==> src/rtl/ifetch_ctrl.sv <==
// Fetch sequencer: drives the ROM word address from the fetch PC, buffers returned words in a prefetch FIFO, serves decode via valid/ready.
// Optional misaligned-redirect trap (misalign_err port, ERR state) is compiled in with `define IFETCH_ALIGN_CHK_EN.
module ifetch_ctrl #(
    parameter int unsigned ADDR_W   = 8,
    parameter int unsigned DEPTH    = 2,
    parameter logic [31:0] RESET_PC = 32'h0000_0000
) (
    input  logic                     clk,
    input  logic                     rst_n,
    input  logic                     fetch_en,
    output logic [ADDR_W-1:0]        rom_addr,
    input  logic [31:0]              rom_data,
    input  logic                     redirect_valid,
    input  logic [31:0]              redirect_pc,
    output logic                     instr_valid,
    input  logic                     instr_ready,
    output logic [31:0]              instr,
    output logic [31:0]              instr_pc,
    output logic [$clog2(DEPTH):0]   fifo_count
`ifdef IFETCH_ALIGN_CHK_EN
    ,
    output logic                     misalign_err
`endif
);

    localparam int unsigned PW  = $clog2(DEPTH);
    localparam int unsigned CW  = PW + 1;
    localparam logic [31:0] NOP = 32'h0000_0013;

`ifdef IFETCH_ALIGN_CHK_EN
    typedef enum logic [0:0] {ST_RUN = 1'b0, ST_ERR = 1'b1} state_t;
`else
    typedef enum logic [0:0] {ST_RUN = 1'b0} state_t;
`endif

    state_t          r_state;
    state_t          w_state_nxt;
    logic [31:0]     r_fetch_pc;
    logic [PW-1:0]   r_rd_ptr;
    logic [PW-1:0]   r_wr_ptr;
    logic [CW-1:0]   r_count;
    logic [31:0]     r_fifo_pc  [DEPTH];
    logic [31:0]     r_fifo_dat [DEPTH];

    logic            w_run;
    logic            w_pop;
    logic            w_push;
    logic [31:0]     w_redirect_tgt;

`ifdef IFETCH_ALIGN_CHK_EN
    logic            r_misalign_err;
    logic            w_misalign;

    assign w_misalign     = redirect_valid & (redirect_pc[1:0] != 2'b00);
    assign w_redirect_tgt = redirect_pc;
    assign misalign_err   = r_misalign_err;
`else
    // Low PC bits are dropped so the fetch PC always stays word aligned.
    assign w_redirect_tgt = redirect_pc & 32'hFFFF_FFFC;
`endif

    assign w_run       = (r_state == ST_RUN);
    assign instr_valid = (r_count != '0) & w_run;
    assign w_pop       = instr_valid & instr_ready;
    assign w_push      = fetch_en & ~redirect_valid & w_run &
                         ((r_count < CW'(DEPTH)) | w_pop);

    assign rom_addr    = r_fetch_pc[ADDR_W+1:2];
    assign fifo_count  = r_count;
    assign instr       = instr_valid ? r_fifo_dat[r_rd_ptr] : NOP;
    assign instr_pc    = instr_valid ? r_fifo_pc[r_rd_ptr]  : 32'h0;

    always_comb begin
        w_state_nxt = r_state;
        case (r_state)
            ST_RUN: begin
`ifdef IFETCH_ALIGN_CHK_EN
                if (w_misalign) w_state_nxt = ST_ERR;
`endif
            end
`ifdef IFETCH_ALIGN_CHK_EN
            ST_ERR:  w_state_nxt = ST_ERR;
`endif
            default: w_state_nxt = ST_RUN;
        endcase
    end

    always_ff @(posedge clk) begin
        if (!rst_n) begin
            r_state    <= ST_RUN;
            r_fetch_pc <= RESET_PC;
            r_rd_ptr   <= '0;
            r_wr_ptr   <= '0;
            r_count    <= '0;
        end else begin
            r_state <= w_state_nxt;
            // Redirect wins over push; any same-cycle pop is simply absorbed by the flush.
            if (redirect_valid) begin
                r_fetch_pc <= w_redirect_tgt;
                r_rd_ptr   <= '0;
                r_wr_ptr   <= '0;
                r_count    <= '0;
            end else begin
                if (w_push) begin
                    r_fetch_pc <= r_fetch_pc + 32'd4;
                    r_wr_ptr   <= r_wr_ptr + PW'(1);
                end
                if (w_pop) r_rd_ptr <= r_rd_ptr + PW'(1);
                case ({w_push, w_pop})
                    2'b10:   r_count <= r_count + CW'(1);
                    2'b01:   r_count <= r_count - CW'(1);
                    default: r_count <= r_count;
                endcase
            end
        end
    end

    always_ff @(posedge clk) begin
        if (w_push) begin
            r_fifo_pc[r_wr_ptr]  <= r_fetch_pc;
            r_fifo_dat[r_wr_ptr] <= rom_data;
        end
    end

`ifdef IFETCH_ALIGN_CHK_EN
    always_ff @(posedge clk) begin
        if (!rst_n)          r_misalign_err <= 1'b0;
        else if (w_misalign) r_misalign_err <= 1'b1;
    end
`endif

endmodule

==> config.mk <==
export PLATFORM = asap7
export DESIGN_NAME = ifetch_ctrl
export DESIGN_NICKNAME = d
export VERILOG_FILES = /design/src/rtl/ifetch_ctrl.sv
export SDC_FILE = /design/constraint.sdc
export NUM_CORES = 1
export LEC_CHECK = 0
export ABC_AREA = 1
export ABC_CLOCK_PERIOD_IN_PS = 380
export BUFFER_PORTS_ARGS = -buffer_cell BUFx4_ASAP7_75t_R
export CAP_MARGIN = 10
export CELL_PAD_IN_SITES_DETAIL_PLACEMENT = 0
export CELL_PAD_IN_SITES_GLOBAL_PLACEMENT = 1
export CORE_ASPECT_RATIO = 0.6
export CORE_UTILIZATION = 30
export CORNER = TC
export DETAILED_ROUTE_END_ITERATION = 7
export GPL_TIMING_DRIVEN = 0
export PLACE_DENSITY = 0.56
export SETUP_SLACK_MARGIN = 2.0
export SYNTH_ARGS = -nofsm -noshare
export SYNTH_HDL_FRONTEND = slang
export SYNTH_SLANG_ARGS = --single-unit
==> constraint.sdc <==
# times in ps, capacitances in fF
create_clock -name clk -period 380 [get_ports clk]
set_clock_uncertainty 10 [all_clocks]
set_input_delay 0 -clock clk [delete_from_list [all_inputs] [get_ports clk]]
set_output_delay 0 -clock clk [all_outputs]
set_load 2 [all_outputs]
==> asap7_excerpts/config.mk <==
# Excerpt of asap7/config.mk
# The design's config.mk overrides what is set with ?=.
export DONT_USE_CELLS          = *x1p*_ASAP7* *xp*_ASAP7*
export DONT_USE_CELLS          += SDF* ICG*
export MIN_ROUTING_LAYER       ?= M2
export MIN_CLK_ROUTING_LAYER   ?= M4
export MAX_ROUTING_LAYER       ?= M7
==> asap7_excerpts/tech.lef <==
# Excerpt of asap7/lef/asap7_tech_1x_201209.lef
LAYER M2
  TYPE ROUTING ;
  DIRECTION HORIZONTAL ;
  WIDTH 0.018 ;
  PITCH 0.045 0.036 ;
END M2
LAYER M3
  TYPE ROUTING ;
  DIRECTION VERTICAL ;
  PITCH 0.036 ;
  WIDTH 0.018 ;
END M3
LAYER M4
  TYPE ROUTING ;
  DIRECTION HORIZONTAL ;
  PITCH 0.048 ;
  WIDTH 0.024 ;
END M4
LAYER M5
  TYPE ROUTING ;
  DIRECTION VERTICAL ;
  PITCH 0.048 ;
  WIDTH 0.024 ;
END M5
LAYER M6
  TYPE ROUTING ;
  DIRECTION HORIZONTAL ;
  PITCH 0.064 ;
  WIDTH 0.032 ;
END M6
LAYER M7
  TYPE ROUTING ;
  DIRECTION VERTICAL ;
  PITCH 0.064 ;
  WIDTH 0.032 ;
  TYPE ROUTING ;
  DIRECTION VERTICAL ;
END M7
# Excerpt of asap7/lef/asap7sc7p5t_28_R_1x_220121a.lef
SITE asap7sc7p5t
  CLASS CORE ;
  SIZE 0.054 BY 0.270 ;
END asap7sc7p5t
==> asap7_excerpts/setRC.tcl <==
# Excerpt of asap7/setRC.tcl
# Resistance in kohm and capacitance in fF, per um of wire. Final timing uses extracted values instead.
set_layer_rc -layer M2 -resistance 4.62311E-02 -capacitance 1.84542E-01
set_layer_rc -layer M3 -resistance 3.63251E-02 -capacitance 1.53955E-01
set_layer_rc -layer M4 -resistance 2.03083E-02 -capacitance 1.89434E-01
set_layer_rc -layer M5 -resistance 1.93005E-02 -capacitance 1.71593E-01
set_layer_rc -layer M6 -resistance 1.18619E-02 -capacitance 1.76146E-01
set_layer_rc -layer M7 -resistance 1.25311E-02 -capacitance 1.47030E-01
set_wire_rc -signal -resistance 3.23151E-02 -capacitance 1.73323E-01
set_wire_rc -clock -resistance 5.13971E-02 -capacitance 1.44549E-01
==> asap7_excerpts/cells.lib <==
/* Excerpt of the cell library that the flow read, with its values unchanged. It holds, for a
   selection of cell families, the type with the most instances after synthesis (run 1). It also
   covers part of the worst setup path after layout (run 1). Some of that path's arcs have their
   delay table, with only the index points near the path's slews and loads. Where several tables fit
   an arc's edges, the slowest sets its delay; tables that set no delay on this path are left out.
   Units and nominal conditions, the same in each file, are given once. Everything else is left out.
   */
/* asap7/lib/NLDM/asap7sc7p5t_INVBUF_RVT_TT_nldm_220122.lib.gz */
library (asap7sc7p5t_INVBUF_RVT_TT_nldm_211120) {
  delay_model : table_lookup;
  capacitive_load_unit (1,ff);
  leakage_power_unit : "1pW";
  time_unit : "1ps";
  voltage_unit : "1V";
  input_threshold_pct_fall : 50;
  input_threshold_pct_rise : 50;
  nom_temperature : 25;
  nom_voltage : 0.7;
  output_threshold_pct_fall : 50;
  output_threshold_pct_rise : 50;
  slew_lower_threshold_pct_fall : 10;
  slew_lower_threshold_pct_rise : 10;
  slew_upper_threshold_pct_fall : 90;
  slew_upper_threshold_pct_rise : 90;
  operating_conditions (PVT_0P7V_25C) {
    process : 1;
    temperature : 25;
    voltage : 0.7;
  }
  lu_table_template (delay_template_7x7_x1) {
    variable_1 : input_net_transition;
    variable_2 : total_output_net_capacitance;
  }
  cell (BUFx2_ASAP7_75t_R) {
    area : 0.0729;
    pin (Y) {
      direction : output;
      function : "A";
      max_capacitance : 92.16;
      timing () {
        related_pin : "A";
        timing_sense : positive_unate;
        timing_type : combinational;
        cell_rise (delay_template_7x7_x1) {
          index_1 ("20, 40");
          index_2 ("5.76, 11.52");
          values ( \
            "31.5351, 43.0399", \
            "37.1229, 48.6769" \
          );
        }
      }
    }
    pin (A) {
      direction : input;
      capacitance : 0.534279;
    }
  }
  cell (BUFx4_ASAP7_75t_R) {
    area : 0.10206;
    pin (Y) {
      direction : output;
      function : "A";
      max_capacitance : 184.32;
      timing () {
        related_pin : "A";
        timing_sense : positive_unate;
        timing_type : combinational;
        cell_rise (delay_template_7x7_x1) {
          index_1 ("10, 20, 40");
          index_2 ("2.88, 5.76, 11.52");
          values ( \
            "25.4088, 29.4016, 35.8348", \
            "28.9771, 32.7854, 39.2986", \
            "35.6106, 39.4194, 45.9622" \
          );
        }
      }
    }
    pin (A) {
      direction : input;
      capacitance : 0.538751;
    }
  }
  cell (INVx1_ASAP7_75t_R) {
    area : 0.04374;
    leakage_power () {
      value : 51.1588;
    }
    pin (Y) {
      direction : output;
      function : "!A";
      max_capacitance : 46.08;
    }
    pin (A) {
      direction : input;
      capacitance : 0.619928;
    }
  }
  cell (INVx2_ASAP7_75t_R) {
    area : 0.05832;
    pin (Y) {
      direction : output;
      function : "!A";
      max_capacitance : 92.16;
      timing () {
        related_pin : "A";
        timing_sense : negative_unate;
        timing_type : combinational;
        cell_rise (delay_template_7x7_x1) {
          index_1 ("10, 20, 40");
          index_2 ("2.88, 5.76, 11.52");
          values ( \
            "11.1874, 16.9408, 28.3718", \
            "14.8192, 20.7805, 32.1129", \
            "20.0835, 27.8112, 39.6002" \
          );
        }
      }
    }
    pin (A) {
      direction : input;
      capacitance : 1.19281;
    }
  }
}
/* asap7/lib/NLDM/asap7sc7p5t_OA_RVT_TT_nldm_211120.lib.gz */
library (asap7sc7p5t_OA_RVT_TT_nldm_211120) {
  lu_table_template (delay_template_7x7_x1) {
    variable_1 : input_net_transition;
    variable_2 : total_output_net_capacitance;
  }
  cell (OA21x2_ASAP7_75t_R) {
    area : 0.10206;
    pin (Y) {
      direction : output;
      function : "(A1 * B) + (A2 * B)";
      max_capacitance : 92.16;
      timing () {
        related_pin : "B";
        timing_sense : positive_unate;
        timing_type : combinational;
        when : "(A1 * !A2)";
        cell_rise (delay_template_7x7_x1) {
          index_1 ("5, 10, 20, 40, 80");
          index_2 ("1.44, 2.88, 5.76");
          values ( \
            "21.7928, 25.4705, 31.8497", \
            "22.9436, 26.6196, 33.0126", \
            "25.2324, 28.9025, 35.2839", \
            "29.2952, 33.0099, 39.4472", \
            "35.3927, 39.2085, 45.718" \
          );
        }
      }
    }
    pin (A1) {
      direction : input;
      capacitance : 0.554684;
    }
    pin (A2) {
      direction : input;
      capacitance : 0.584891;
    }
    pin (B) {
      direction : input;
      capacitance : 0.572654;
    }
  }
}
/* asap7/lib/NLDM/asap7sc7p5t_SEQ_RVT_TT_nldm_220123.lib */
library (asap7sc7p5t_SEQ_RVT_TT_nldm_220123) {
  lu_table_template (delay_template_7x7) {
    variable_1 : input_net_transition;
    variable_2 : total_output_net_capacitance;
  }
  cell (DFFHQNx1_ASAP7_75t_R) {
    area : 0.2916;
    leakage_power () {
      value : 229.737;
    }
    pin (QN) {
      direction : output;
      function : "IQN";
      max_capacitance : 46.08;
      timing () {
        related_pin : "CLK";
        timing_sense : non_unate;
        timing_type : rising_edge;
        cell_fall (delay_template_7x7) {
          index_1 ("10, 20");
          index_2 ("0.72, 1.44, 2.88, 5.76");
          values ( \
            "47.1353, 52.3665, 60.6831, 73.1098", \
            "50.4067, 55.6394, 63.9543, 76.3841" \
          );
        }
      }
    }
    pin (CLK) {
      direction : input;
      capacitance : 0.474736;
    }
    pin (D) {
      direction : input;
      capacitance : 0.558822;
    }
    ff (IQN,IQNN) {
      clocked_on : "CLK";
      next_state : "!D";
    }
  }
}
/* asap7/lib/NLDM/asap7sc7p5t_SIMPLE_RVT_TT_nldm_211120.lib.gz */
library (asap7sc7p5t_SIMPLE_RVT_TT_nldm_211120) {
  lu_table_template (delay_template_7x7_x1) {
    variable_1 : input_net_transition;
    variable_2 : total_output_net_capacitance;
  }
  cell (AND2x2_ASAP7_75t_R) {
    area : 0.08748;
    pin (Y) {
      direction : output;
      function : "(A * B)";
      max_capacitance : 92.16;
      timing () {
        related_pin : "A";
        timing_sense : positive_unate;
        timing_type : combinational;
        cell_fall (delay_template_7x7_x1) {
          index_1 ("10, 20, 40");
          index_2 ("2.88, 5.76, 11.52");
          values ( \
            "24.9537, 30.1952, 40.002", \
            "28.5315, 33.8085, 43.554", \
            "35.2617, 40.5906, 50.3558" \
          );
        }
      }
    }
    pin (A) {
      direction : input;
      capacitance : 0.483326;
    }
    pin (B) {
      direction : input;
      capacitance : 0.526322;
    }
  }
  cell (NOR2x1_ASAP7_75t_R) {
    area : 0.08748;
    leakage_power () {
      value : 82.0628;
    }
    pin (Y) {
      direction : output;
      function : "(!A * !B)";
      max_capacitance : 46.08;
    }
    pin (A) {
      direction : input;
      capacitance : 1.00136;
    }
    pin (B) {
      direction : input;
      capacitance : 1.01718;
    }
  }
}
* Use of the excerpt's cells after synthesis (run 1) *
cells by type
  cell type         count  area of all instances (µm²)
  INVx1             196    8.573
  NOR2x1            164    14.347
  DFFHQNx1          159    46.364
  OA21x2            134    13.676
  BUFx2             58     4.228
  AND2x2            8      0.700
  INVx2             1      0.058
  other types (24)  323    32.922
  all cells         1,043  120.868

* Worst setup path after layout (run 1), arc by arc *
Extracted parasitics: loads include the wires, and delays are computed at the effective capacitance, not at the whole load.

launch
  path type = flip-flop to output port
  clock arrival at the launching flip-flop = 78.4 ps

arcs
  cell type  arc      edges       input wire delay (ps)  slew at the input (ps)  output load (fF)  arc delay (ps)  output arrival (ps)
  DFFHQNx1   CLK->QN  rise->fall  0.0                    13.0                    2.65              60.2            138.6
  AND2x2     A->Y     fall->fall  0.2                    34.0                    7.41              41.0            179.8
  INVx2      A->Y     fall->rise  0.6                    31.3                    7.47              27.8            208.2
  BUFx2      A->Y     rise->rise  1.1                    39.5                    9.45              42.8            252.1
  OA21x2     B->Y     rise->rise  4.0                    49.8                    0.61              28.6            284.7
  OA21x2     B->Y     rise->rise  0.0                    9.9                     0.76              21.2            305.9
  BUFx4      A->Y     rise->rise  0.1                    10.6                    2.19              24.6            330.6

at the end point
  arrival time = 330.8 ps
  required time = 370.0 ps
  setup slack = 39.2 ps

==> metrics.yaml, run 1 <==
critical_path_class: "reg2out"
cts_htree_levels: 4
endpoint_kind: "output pin"
drc: 0
final_antenna_net_count: 0
synth-compound-area-share: 0.283
place.gp.congestion: 0.563
netlist_instances: 1043
route.m4.wl_um: 168
top_layer: "M5"
rsz0062_at_grt: "no"
ff2ff_path_depth: 8
crit_buf_inv: 3
syn_area_um2: 121
tns_ps: 0
track_usage: 0.0824
synth_comb_area_leader: "compound AO/OA/AOI/OAI gates"
worst_slew_pin_slew_ps: 96.8
root_buffer: "BUFx8"
ys_types: 31
arrival_ps: 331
synthAdderAreaFrac: 0
wl_m2_um: 1670
worstSetupStartpointType: "flop"
wl_per_cell_um: 2.07
cts_made_buffers: 17
vias: 9802
clock_path_buffers: 2
synth_xor_area_frac: 0.00531
die_x_um: 27.9
crit_slowest_cell: "DFFHQNx1"
first_pass_iters: 3
grt_overflow: 0
avgSynthCellArea_um2: 0.116
setup_slack_ps: 39.2
m3_length_um: 1340
path_max_fanout: 10
portBuffers: 137
grt_max_degree: 17
path_cells: "AND2x2 -> INVx2 -> BUFx2 -> OA21x2 -> OA21x2 -> BUFx4"
status: "finished clean"
hp-class: "in2reg"
start_util: 0.304
place_ws_ps: 70.8
routed_wl_um: 3270
cts_tree: "done"
vias_per_cell: 6.20
synth-simple-area-share: 0.200
cts_setup_buffers: 0
async_flop_share: 0
drive_gt1_frac: 0.445
clock_sinks: 159
hold_viol_final: 0
clock_latency_ps: 80
cap_viol_max_count: 0
relSlewSlack: 0.697
area_delta_synth_final_pct: 35.0
yosysWarnings: 1
slew_viol_final: 0
max_freq_mhz: 2930
nNetsFinal: 1493
hold_path_depth: 6
first_global_vias: 9216
die_h_um: 17.5
final_common_cell: "BUFx2"
synth-seq-cells: 159
clk_pin_slew_worst_paths_ps: 13
drt_iter0_markers: 97
min_period_ps: 341
p_leak_nw: 160
hpwl_um: 2430
cp_top_family: "buffers and inverters"
fp-row-count: 57
crit_top_cell: "OA21x2"
crit_cells: 6
setup_viol: 0
worstPathRequired_ps: 370
grt_first_pass_wirelength_um: 4930
final_cell_mix: "BUFx2, INVx1, NOR2x1"
die_area_um2: 490
coreArea_um2: 398
io-pin-count: 144
max_stage_delay_ps: 60
fin_crit_sh: 0.897
powerDensity_nw_per_um2: 9440
n_fill_cell: 2236
yosysSeqAreaShare: 0.384
synth_ff_type: "DFFHQNx1"
antennaDiodeCount: 0
vdd_ir_drop_max_mv: 3.83
## sequential cells by signal, indices dropped and copies added, names as in the netlist, named ones only
register,flops
r_fifo_dat,64
r_fifo_pc,60
r_fetch_pc,30
fifo_count,2
r_rd_ptr,1
r_wr_ptr,1
## path summary, 6_finish.rpt
path,from,slack [ps],end
max,fifo_count[1],39,instr_pc[12]
min,instr_ready,4,fifo_count[1]
max reg2reg,r_fetch_pc[2],53,r_fetch_pc[12]
min reg2reg,r_fifo_dat[1][20],55,r_fifo_dat[1][20]
## Yosys cell counts, types with 9 or more instances
master,count,area share
OR3x1,9,0.0065
DFFHQNx1,159,0.38
BUFx3,26,0.019
OAI21x1,13,0.013
OA21x2,134,0.11
NAND2x1,40,0.029
AOI22x1,21,0.025
NOR2x1,164,0.12
INVx1,196,0.071
NAND3x1,13,0.017
AO21x1,138,0.10
AOI21x1,29,0.028
BUFx2,58,0.035
## metal layers
layer  GRT usage  vias to the layer above
M1             -                     4014
M3         0.139                      366
M4        0.0230                      121
M5        0.0183                        0
M6             0                        0
M7             0                        -
M2         0.225                     5301
## worst register-to-register path, stage delays in order, from the launching register on
cell and delay [ps]:
DFFHQNx1 77, NOR2x2 30, NAND2x2 36, NOR3x1 42
NAND2x1 42, AND2x2 32, OAI21x1 12, AOI21x1 13
BUFx2 21
## cells by family (layout without fill, tap and decap cells)
family	after synthesis	after routing
flops	159	159
compound gates	339	339
simple gates	256	256
xor+xnor	4	4
buf+inv	284	677
other cells	1	2
## report_power, final
part / internal [mW] / switching, mW
Combinational: 0.143 / 0.134
Sequential: 0.606 / 0.0217
Clock: 0.399 / 0.236
Total: 1.15 / 0.391
## metrics by stage
| stage | instances | hold WS, ps | util | cell area (µm²) | total power [mW] |
|---|---|---|---|---|---|
| floorplan | 1044 | -3.23 | - | 121 | 0.824 |
| global placement | 1324 | 24.3 | 0.349 | 139 | 0.879 |
| detailed placement | 1324 | 24.6 | 0.349 | 139 | 0.879 |
| CTS | 1580 | 1.19 | 0.410 | 163 | 1.55 |
| global route | 1580 | 2.82 | 0.410 | 163 | 1.58 |
| finish | 1580 | 4.10 | 0.410 | 163 | 1.54 |
## layout make-up
cell class                 count  area [µm²]  share of cell area
tap                          143        4.17              0.0256
sequential                   159        46.4               0.284
multi-input combinational    599        59.0               0.362
inverter                     198        8.72              0.0535
buffer                        86        6.77              0.0415
clock buffer                  23        6.93              0.0425
clock inverter                 9       0.787             0.00483
timing repair buffer         361        30.3               0.186
tie                            2      0.0875            0.000536
## repair_timing
item,CTS,global route
endpoints found under the setup margin,0,10
resized for setup,0,1
hold buffers,224,0
hold endpoints to repair,99,0
(Power assumes the default switching activity.)
==> run 2, diff against run 1 <==
--- a/config.mk
+++ b/config.mk
@@ -6,7 +6,7 @@
 export NUM_CORES = 1
 export LEC_CHECK = 0
 export ABC_AREA = 1
-export ABC_CLOCK_PERIOD_IN_PS = 380
+export ABC_CLOCK_PERIOD_IN_PS = 280
 export BUFFER_PORTS_ARGS = -buffer_cell BUFx4_ASAP7_75t_R
 export CAP_MARGIN = 10
 export CELL_PAD_IN_SITES_DETAIL_PLACEMENT = 0
@@ -16,7 +16,8 @@
 export CORNER = TC
 export DETAILED_ROUTE_END_ITERATION = 7
 export GPL_TIMING_DRIVEN = 0
-export PLACE_DENSITY = 0.56
+export HOLD_SLACK_MARGIN = 8.0
+export PLACE_DENSITY = 0.58
 export SETUP_SLACK_MARGIN = 2.0
 export SYNTH_ARGS = -nofsm -noshare
 export SYNTH_HDL_FRONTEND = slang
==> constraint.sdc (replaced) <==
# times in ps, capacitances in fF
create_clock -name clk -period 280 [get_ports clk]
set_clock_uncertainty 10 [all_clocks]
set_input_delay 0 -clock clk [delete_from_list [all_inputs] [get_ports clk]]
set_output_delay 0 -clock clk [all_outputs]
set_load 2 [all_outputs]
==> metrics.yaml, run 2 (same netlist as run 1, synthesis figures left out) <==
die_h_um: 17.5  # unchanged
m4_usage: 0.0242  # +0.00119
root_buffer: "BUFx8"
path_cells: "AND2x4 -> INVx8 -> BUFx12f -> OA21x2 -> OA21x2 -> BUFx6f"
max_stage_delay_ps: 56  # -4 ps
drc: 0  # unchanged
setup_slack_ps: -7.80  # -47.0 ps
dp_cells: 1324  # unchanged
failed_checks: "negative setup slack"
clock_path_buffers: 2  # unchanged
cts_htree_levels: 4  # unchanged
area_delta_synth_final_pct: 46.1
drt_iter0_markers: 92  # -5.2%
fp-row-count: 57  # unchanged
clk_pin_slew_worst_paths_ps: 13  # about the same
crit_top_cell: "OA21x2"
io-pin-count: 144  # unchanged
arrival_ps: 278  # -53 ps
cts_made_buffers: 17  # unchanged
layout.cells.non_filler: 1667  # +5.5%
cts_tree: "done"
busiest_layer: "M2"
largest_register: "r_fifo_dat"
endpoint_kind: "output pin"
grt_use_m2: 0.227  # +0.00274
cap_viol_max_count: 0  # unchanged
vias_per_cell: 6.15  # -0.81%
final_cell_mix: "BUFx2, INVx1, NOR2x1, DFFHQNx1, AO21x1"
hold_viol_final: 0  # unchanged
place_ws_ps: -30.3  # -101 ps
vdd_ir_drop_max_mv: 5.16  # +35%
crit_slowest_cell: "DFFHQNx1"
grt_first_pass_wirelength_um: 5110  # +3.7%
wl_per_cell_um: 2.03  # -1.9%
largest_reg_flops: 64  # unchanged
fin_crit_sh: 1.03
worst_slew_pin_slew_ps: 77.7  # -19.1 ps
largestRegisters: "r_fifo_dat: 64 flops, r_fifo_pc: 60 flops, r_fetch_pc: 30 flops"
die_area_um2: 490  # unchanged
portBuffers: 137  # unchanged
critical_path_class: "reg2out"
place.gp.congestion: 0.556  # -1.1%
hp-class: "in2reg"
status: "complete, but fails checks"
setup_viol: 50  # +50
slew_viol_final: 0  # unchanged
max_freq_mhz: 3470
rsz0062_at_grt: "yes"
clock_latency_ps: 81  # about the same
hpwl_um: 2400  # -1.3%
vias: 10300  # +4.7%
worstSetupStartpointType: "flop"
first_pass_iters: 3  # unchanged
powerDensity_nw_per_um2: 12200  # +29%
min_period_ps: 288
grt_max_degree: 17  # unchanged
antennaDiodeCount: 0  # unchanged
grt_use_m3: 0.150  # +0.0110
worstPathRequired_ps: 270  # -100 ps
first_global_vias: 9688  # +5.1%
final_common_cell: "BUFx2"
clock_sinks: 159  # unchanged
start_util: 0.304  # unchanged
grt_overflow: 0  # unchanged
track_usage: 0.0856  # +0.00328
coreArea_um2: 398  # unchanged
relSlewSlack: 0.757  # +0.0597
final_antenna_net_count: 0  # unchanged
final_area_um2: 177  # +8.3%
die_x_um: 27.9  # unchanged
drive_gt1_frac: 0.486  # +0.0408
routed_wl_um: 3390  # +3.5%
p_leak_nw: 187  # +17%
power_mw: 2.16  # +40%
path_max_fanout: 8  # -2
dpl-instance-area_um2: 139  # unchanged
nNetsFinal: 1580  # +5.8%
## run 2: cell count changes in the layout (fill, tap and decap cells not counted), sizes merged
| cell | before | now |
|---|---|---|
| BUF | 470 | 555 |
| CKINVDC | 0 | 1 |
| INV | 207 | 208 |
## run 2: power breakdown
| part | leakage (nW) | internal [mW] | total, mW | switching (mW) |
|---|---|---|---|---|
| combinational | 138 | 0.221 | 0.415 | 0.194 |
| clock | 12.4 | 0.561 | 0.892 | 0.331 |
| sequential | 36.1 | 0.823 | 0.851 | 0.0281 |
## run 2: timing repair
item,CTS,global route
setup endpoints to repair,194,192
setup buffers,18,10
hold buffers,278,1
pin swaps,6,15
cloned,7,0
resized for setup,198,25
endpoints found under the hold margin,99,1
## run 2: path summary, 6_finish.rpt
check                        start          endpoint  slack [ps]  depth (start not counted)
hold / removal      redirect_pc[4]     r_fetch_pc[4]           9                          7
setup / recovery     fifo_count[1]          instr[2]          -8                          6
setup reg to reg     r_fetch_pc[3]    r_fetch_pc[22]           8                          8
hold reg to reg   r_fifo_dat[0][9]  r_fifo_dat[0][9]          55                          2
## run 2: metal layers
layer,vias to the layer above,part of all wire,routed length [µm]
M1,4187,-,-
M2,5550,0.50,1700
M3,406,0.41,1400
M4,115,0.056,190
M5,0,0.028,95
M6,0,0,0
M7,-,0,0
## run 2: cell type report
class                      instances  area [µm²]
clock inverter                    10        1.21
tap                              143        4.17
fill                            2249         221
multi-input combinational        599        59.7
sequential                       159        46.4
inverter                         198        8.86
clock buffer                      22        7.03
tie                                2      0.0875
timing repair buffer             447        40.3
timing repair inverter             1       0.117
buffer                            86        8.73
## run 2: stage by stage
step                setup TNS [ps]  utilization  hold slack [ps]
finish                        -175        0.444             8.52
global route                  -809        0.444             8.08
CTS                           -480        0.441             4.70
detailed placement           -2582        0.349             24.5
global placement             -2518        0.349             24.3
floorplan                        0            -            -3.23
## run 2: worst max-delay path: cells and delay by family, from the launching register on
| family | cells | cell delay (ps) |
|---|---|---|
| flip-flops | 1 | 56 |
| AND/OR/NAND/NOR | 1 | 34 |
| buffers and inverters | 3 | 59 |
| AO/OA/AOI/OAI | 2 | 46 |
==> run 3, diff against run 2 <==
--- a/config.mk
+++ b/config.mk
@@ -12,12 +12,12 @@
 export CELL_PAD_IN_SITES_DETAIL_PLACEMENT = 0
 export CELL_PAD_IN_SITES_GLOBAL_PLACEMENT = 1
 export CORE_ASPECT_RATIO = 0.6
-export CORE_UTILIZATION = 30
+export CORE_UTILIZATION = 40
 export CORNER = TC
 export DETAILED_ROUTE_END_ITERATION = 7
 export GPL_TIMING_DRIVEN = 0
 export HOLD_SLACK_MARGIN = 8.0
-export PLACE_DENSITY = 0.58
+export PLACE_DENSITY = 0.74
 export SETUP_SLACK_MARGIN = 2.0
 export SYNTH_ARGS = -nofsm -noshare
 export SYNTH_HDL_FRONTEND = slang
==> constraint.sdc (replaced) <==
# times in ps, capacitances in fF
create_clock -name clk -period 280 [get_ports clk]
set_clock_uncertainty 10 [all_clocks]
set_input_delay 14 -clock clk [delete_from_list [all_inputs] [get_ports clk]]
set_output_delay 14 -clock clk [all_outputs]
set_load 2 [all_outputs]
==> metrics.yaml, run 3 (same netlist as run 1, synthesis figures left out) <==
nNetsFinal: 1495  # -5.4%
track_usage: 0.103  # +0.0169
path_cells: "BUFx3 -> BUFx2 -> OA21x2 -> OA21x2 -> BUFx4"
fp-row-count: 49  # -14%
setup_viol: 62  # +24%
cap_viol_max_count: 0  # unchanged
worst_slew_pin_slew_ps: 77.7  # -0.0210 ps
dpl-instance-area_um2: 138  # -0.94%
dp_cells: 1279  # -3.4%
crit_slowest_cell: "DFFHQNx1"
vias_per_cell: 6.52  # +5.9%
clock_latency_ps: 80  # about the same
crit_top_cell: "OA21x2"
antennaDiodeCount: 0  # unchanged
n_fill_cell: 1696  # -25%
final_common_cell: "BUFx2"
final_area_um2: 167  # -5.2%
grt_overflow: 0  # unchanged
cts_made_buffers: 17  # unchanged
worstPathRequired_ps: 256  # -14 ps
hold_viol_final: 0  # unchanged
place.gp.congestion: 0.569  # +2.3%
hpwl_um: 2220  # -7.5%
cp_top_family: "buffers and inverters"
die_area_um2: 378  # -23%
status: "complete, but fails checks"
vias: 10000  # -2.4%
failed_checks: "negative setup slack"
first_global_vias: 9249  # -4.5%
multi_input_area_um2: 59.6  # about the same
hp-class: "in2reg"
die_x_um: 24.4  # -12%
endpoint_kind: "output pin"
path_max_fanout: 10  # +2
p_leak_nw: 176  # -5.5%
drive_gt1_frac: 0.455  # -0.0310
vdd_ir_drop_max_mv: 5.39  # +4.4%
largest_reg_flops: 64  # unchanged
relSlewSlack: 0.757  # about the same
power_mw: 2.10  # -2.5%
die_h_um: 15.5  # -12%
cts_tree: "done"
portBuffers: 137  # unchanged
io-pin-count: 144  # unchanged
layout.cells.non_filler: 1537  # -7.8%
final_antenna_net_count: 0  # unchanged
grt_max_degree: 17  # unchanged
slew_viol_final: 0  # unchanged
start_util: 0.408  # +0.104
rsz0062_at_grt: "yes"
clk_pin_slew_worst_paths_ps: 13  # about the same
min_period_ps: 299  # +11.5 ps
drc: 0  # unchanged
routed_wl_um: 3120  # -7.8%
ff_latch_area_um2: 46.4  # about the same
setup_slack_ps: -19.3  # -11.5 ps
worstSetupStartpointType: "flop"
clock_path_buffers: 2  # unchanged
crit_buf_inv: 3  # unchanged
root_buffer: "BUFx8"
arrival_ps: 275  # -2 ps
coreArea_um2: 296  # -26%
area_delta_synth_final_pct: 38.5
largestRegisters: "r_fifo_dat: 64 flops, r_fifo_pc: 60 flops, r_fetch_pc: 30 flops"
first_pass_iters: 4  # +1
max_freq_mhz: 3340  # -3.8%
clock_sinks: 159  # unchanged
wl_per_cell_um: 2.03  # about the same
fin_crit_sh: 1.07  # +0.0411
cts_htree_levels: 4  # unchanged
max_stage_delay_ps: 49  # -7 ps
drt_iter0_markers: 115  # +25%
largest_register: "r_fifo_dat"
grt_first_pass_wirelength_um: 4840  # -5.4%
powerDensity_nw_per_um2: 12600  # +2.9%
critical_path_class: "reg2out"
final_cell_mix: "BUFx2, INVx1, NOR2x1"
run 3: metal layers:
layer  global-route usage  share of wire  up-vias  wire (µm)
M1                      -              -     4017          -
M2                  0.276           0.47     5376       1460
M3                  0.172           0.41      507       1270
M4                 0.0360          0.093      114        290
M5                 0.0218          0.032        0         99
M6                      0              0        0          0
M7                      0              0        -          0
run 3: worst paths after layout:
check                                         end  cells after the start  slack [ps]               from
worst max-delay path                    instr[11]                      5         -19               flop
worst min register to register  r_fifo_dat[1][19]                      2          55  r_fifo_dat[1][19]
worst min-delay path               r_fetch_pc[23]                      6           9    redirect_pc[23]
worst max register to register     r_fetch_pc[14]                      9           6     r_fetch_pc[11]
run 3: final cells by class:
type,instances,area share
plain buffers,86,0.0509
clock buffers,28,0.0445
clock inverters,4,0.00209
inverters,198,0.0528
multi-input cells,599,0.356
flip-flops and latches,159,0.277
well taps,98,0.0171
tie cells,2,0.000523
repair buffers,362,0.198
repair inverters,1,0.000610
run 3: timing repair:
item / in CTS / in global routing
setup endpoints to repair: 193 / 149
setup buffers: 17 / 9
hold buffers: 196 / 1
hold endpoints to repair: 99 / 1
pin swaps: 5 / 7
cloned: 3 / 0
resized for setup: 128 / 42
run 3: power breakdown:
part | leakage (nW) | internal, mW | switching (mW) | total, mW
Combinational | 128 | 0.203 | 0.186 | 0.389
Sequential | 36.2 | 0.824 | 0.0286 | 0.852
Clock | 12.0 | 0.563 | 0.300 | 0.863
Total | 176 | 1.59 | 0.514 | 2.10
run 3: worst min-delay path: stages:
cell     delay [ps]
BUFx2            15
BUFx2            17
BUFx4            24
BUFx2            19
AOI22x1          11
AOI21x1          10
run 3: metrics by stage:
step / hold WS, ps / setup TNS [ps] / utilization / worst slack (ps)
after global routing: 8.35 / -1553 / 0.565 / -30.5
after detailed placement: 38.4 / -2392 / 0.465 / -24.8
after floorplan: 10.8 / 0 / - / 5.72
after CTS: 8.11 / -878 / 0.557 / -18.8
final: 8.86 / -946 / 0.565 / -19.3
after global placement: 38.1 / -2495 / 0.465 / -24.1
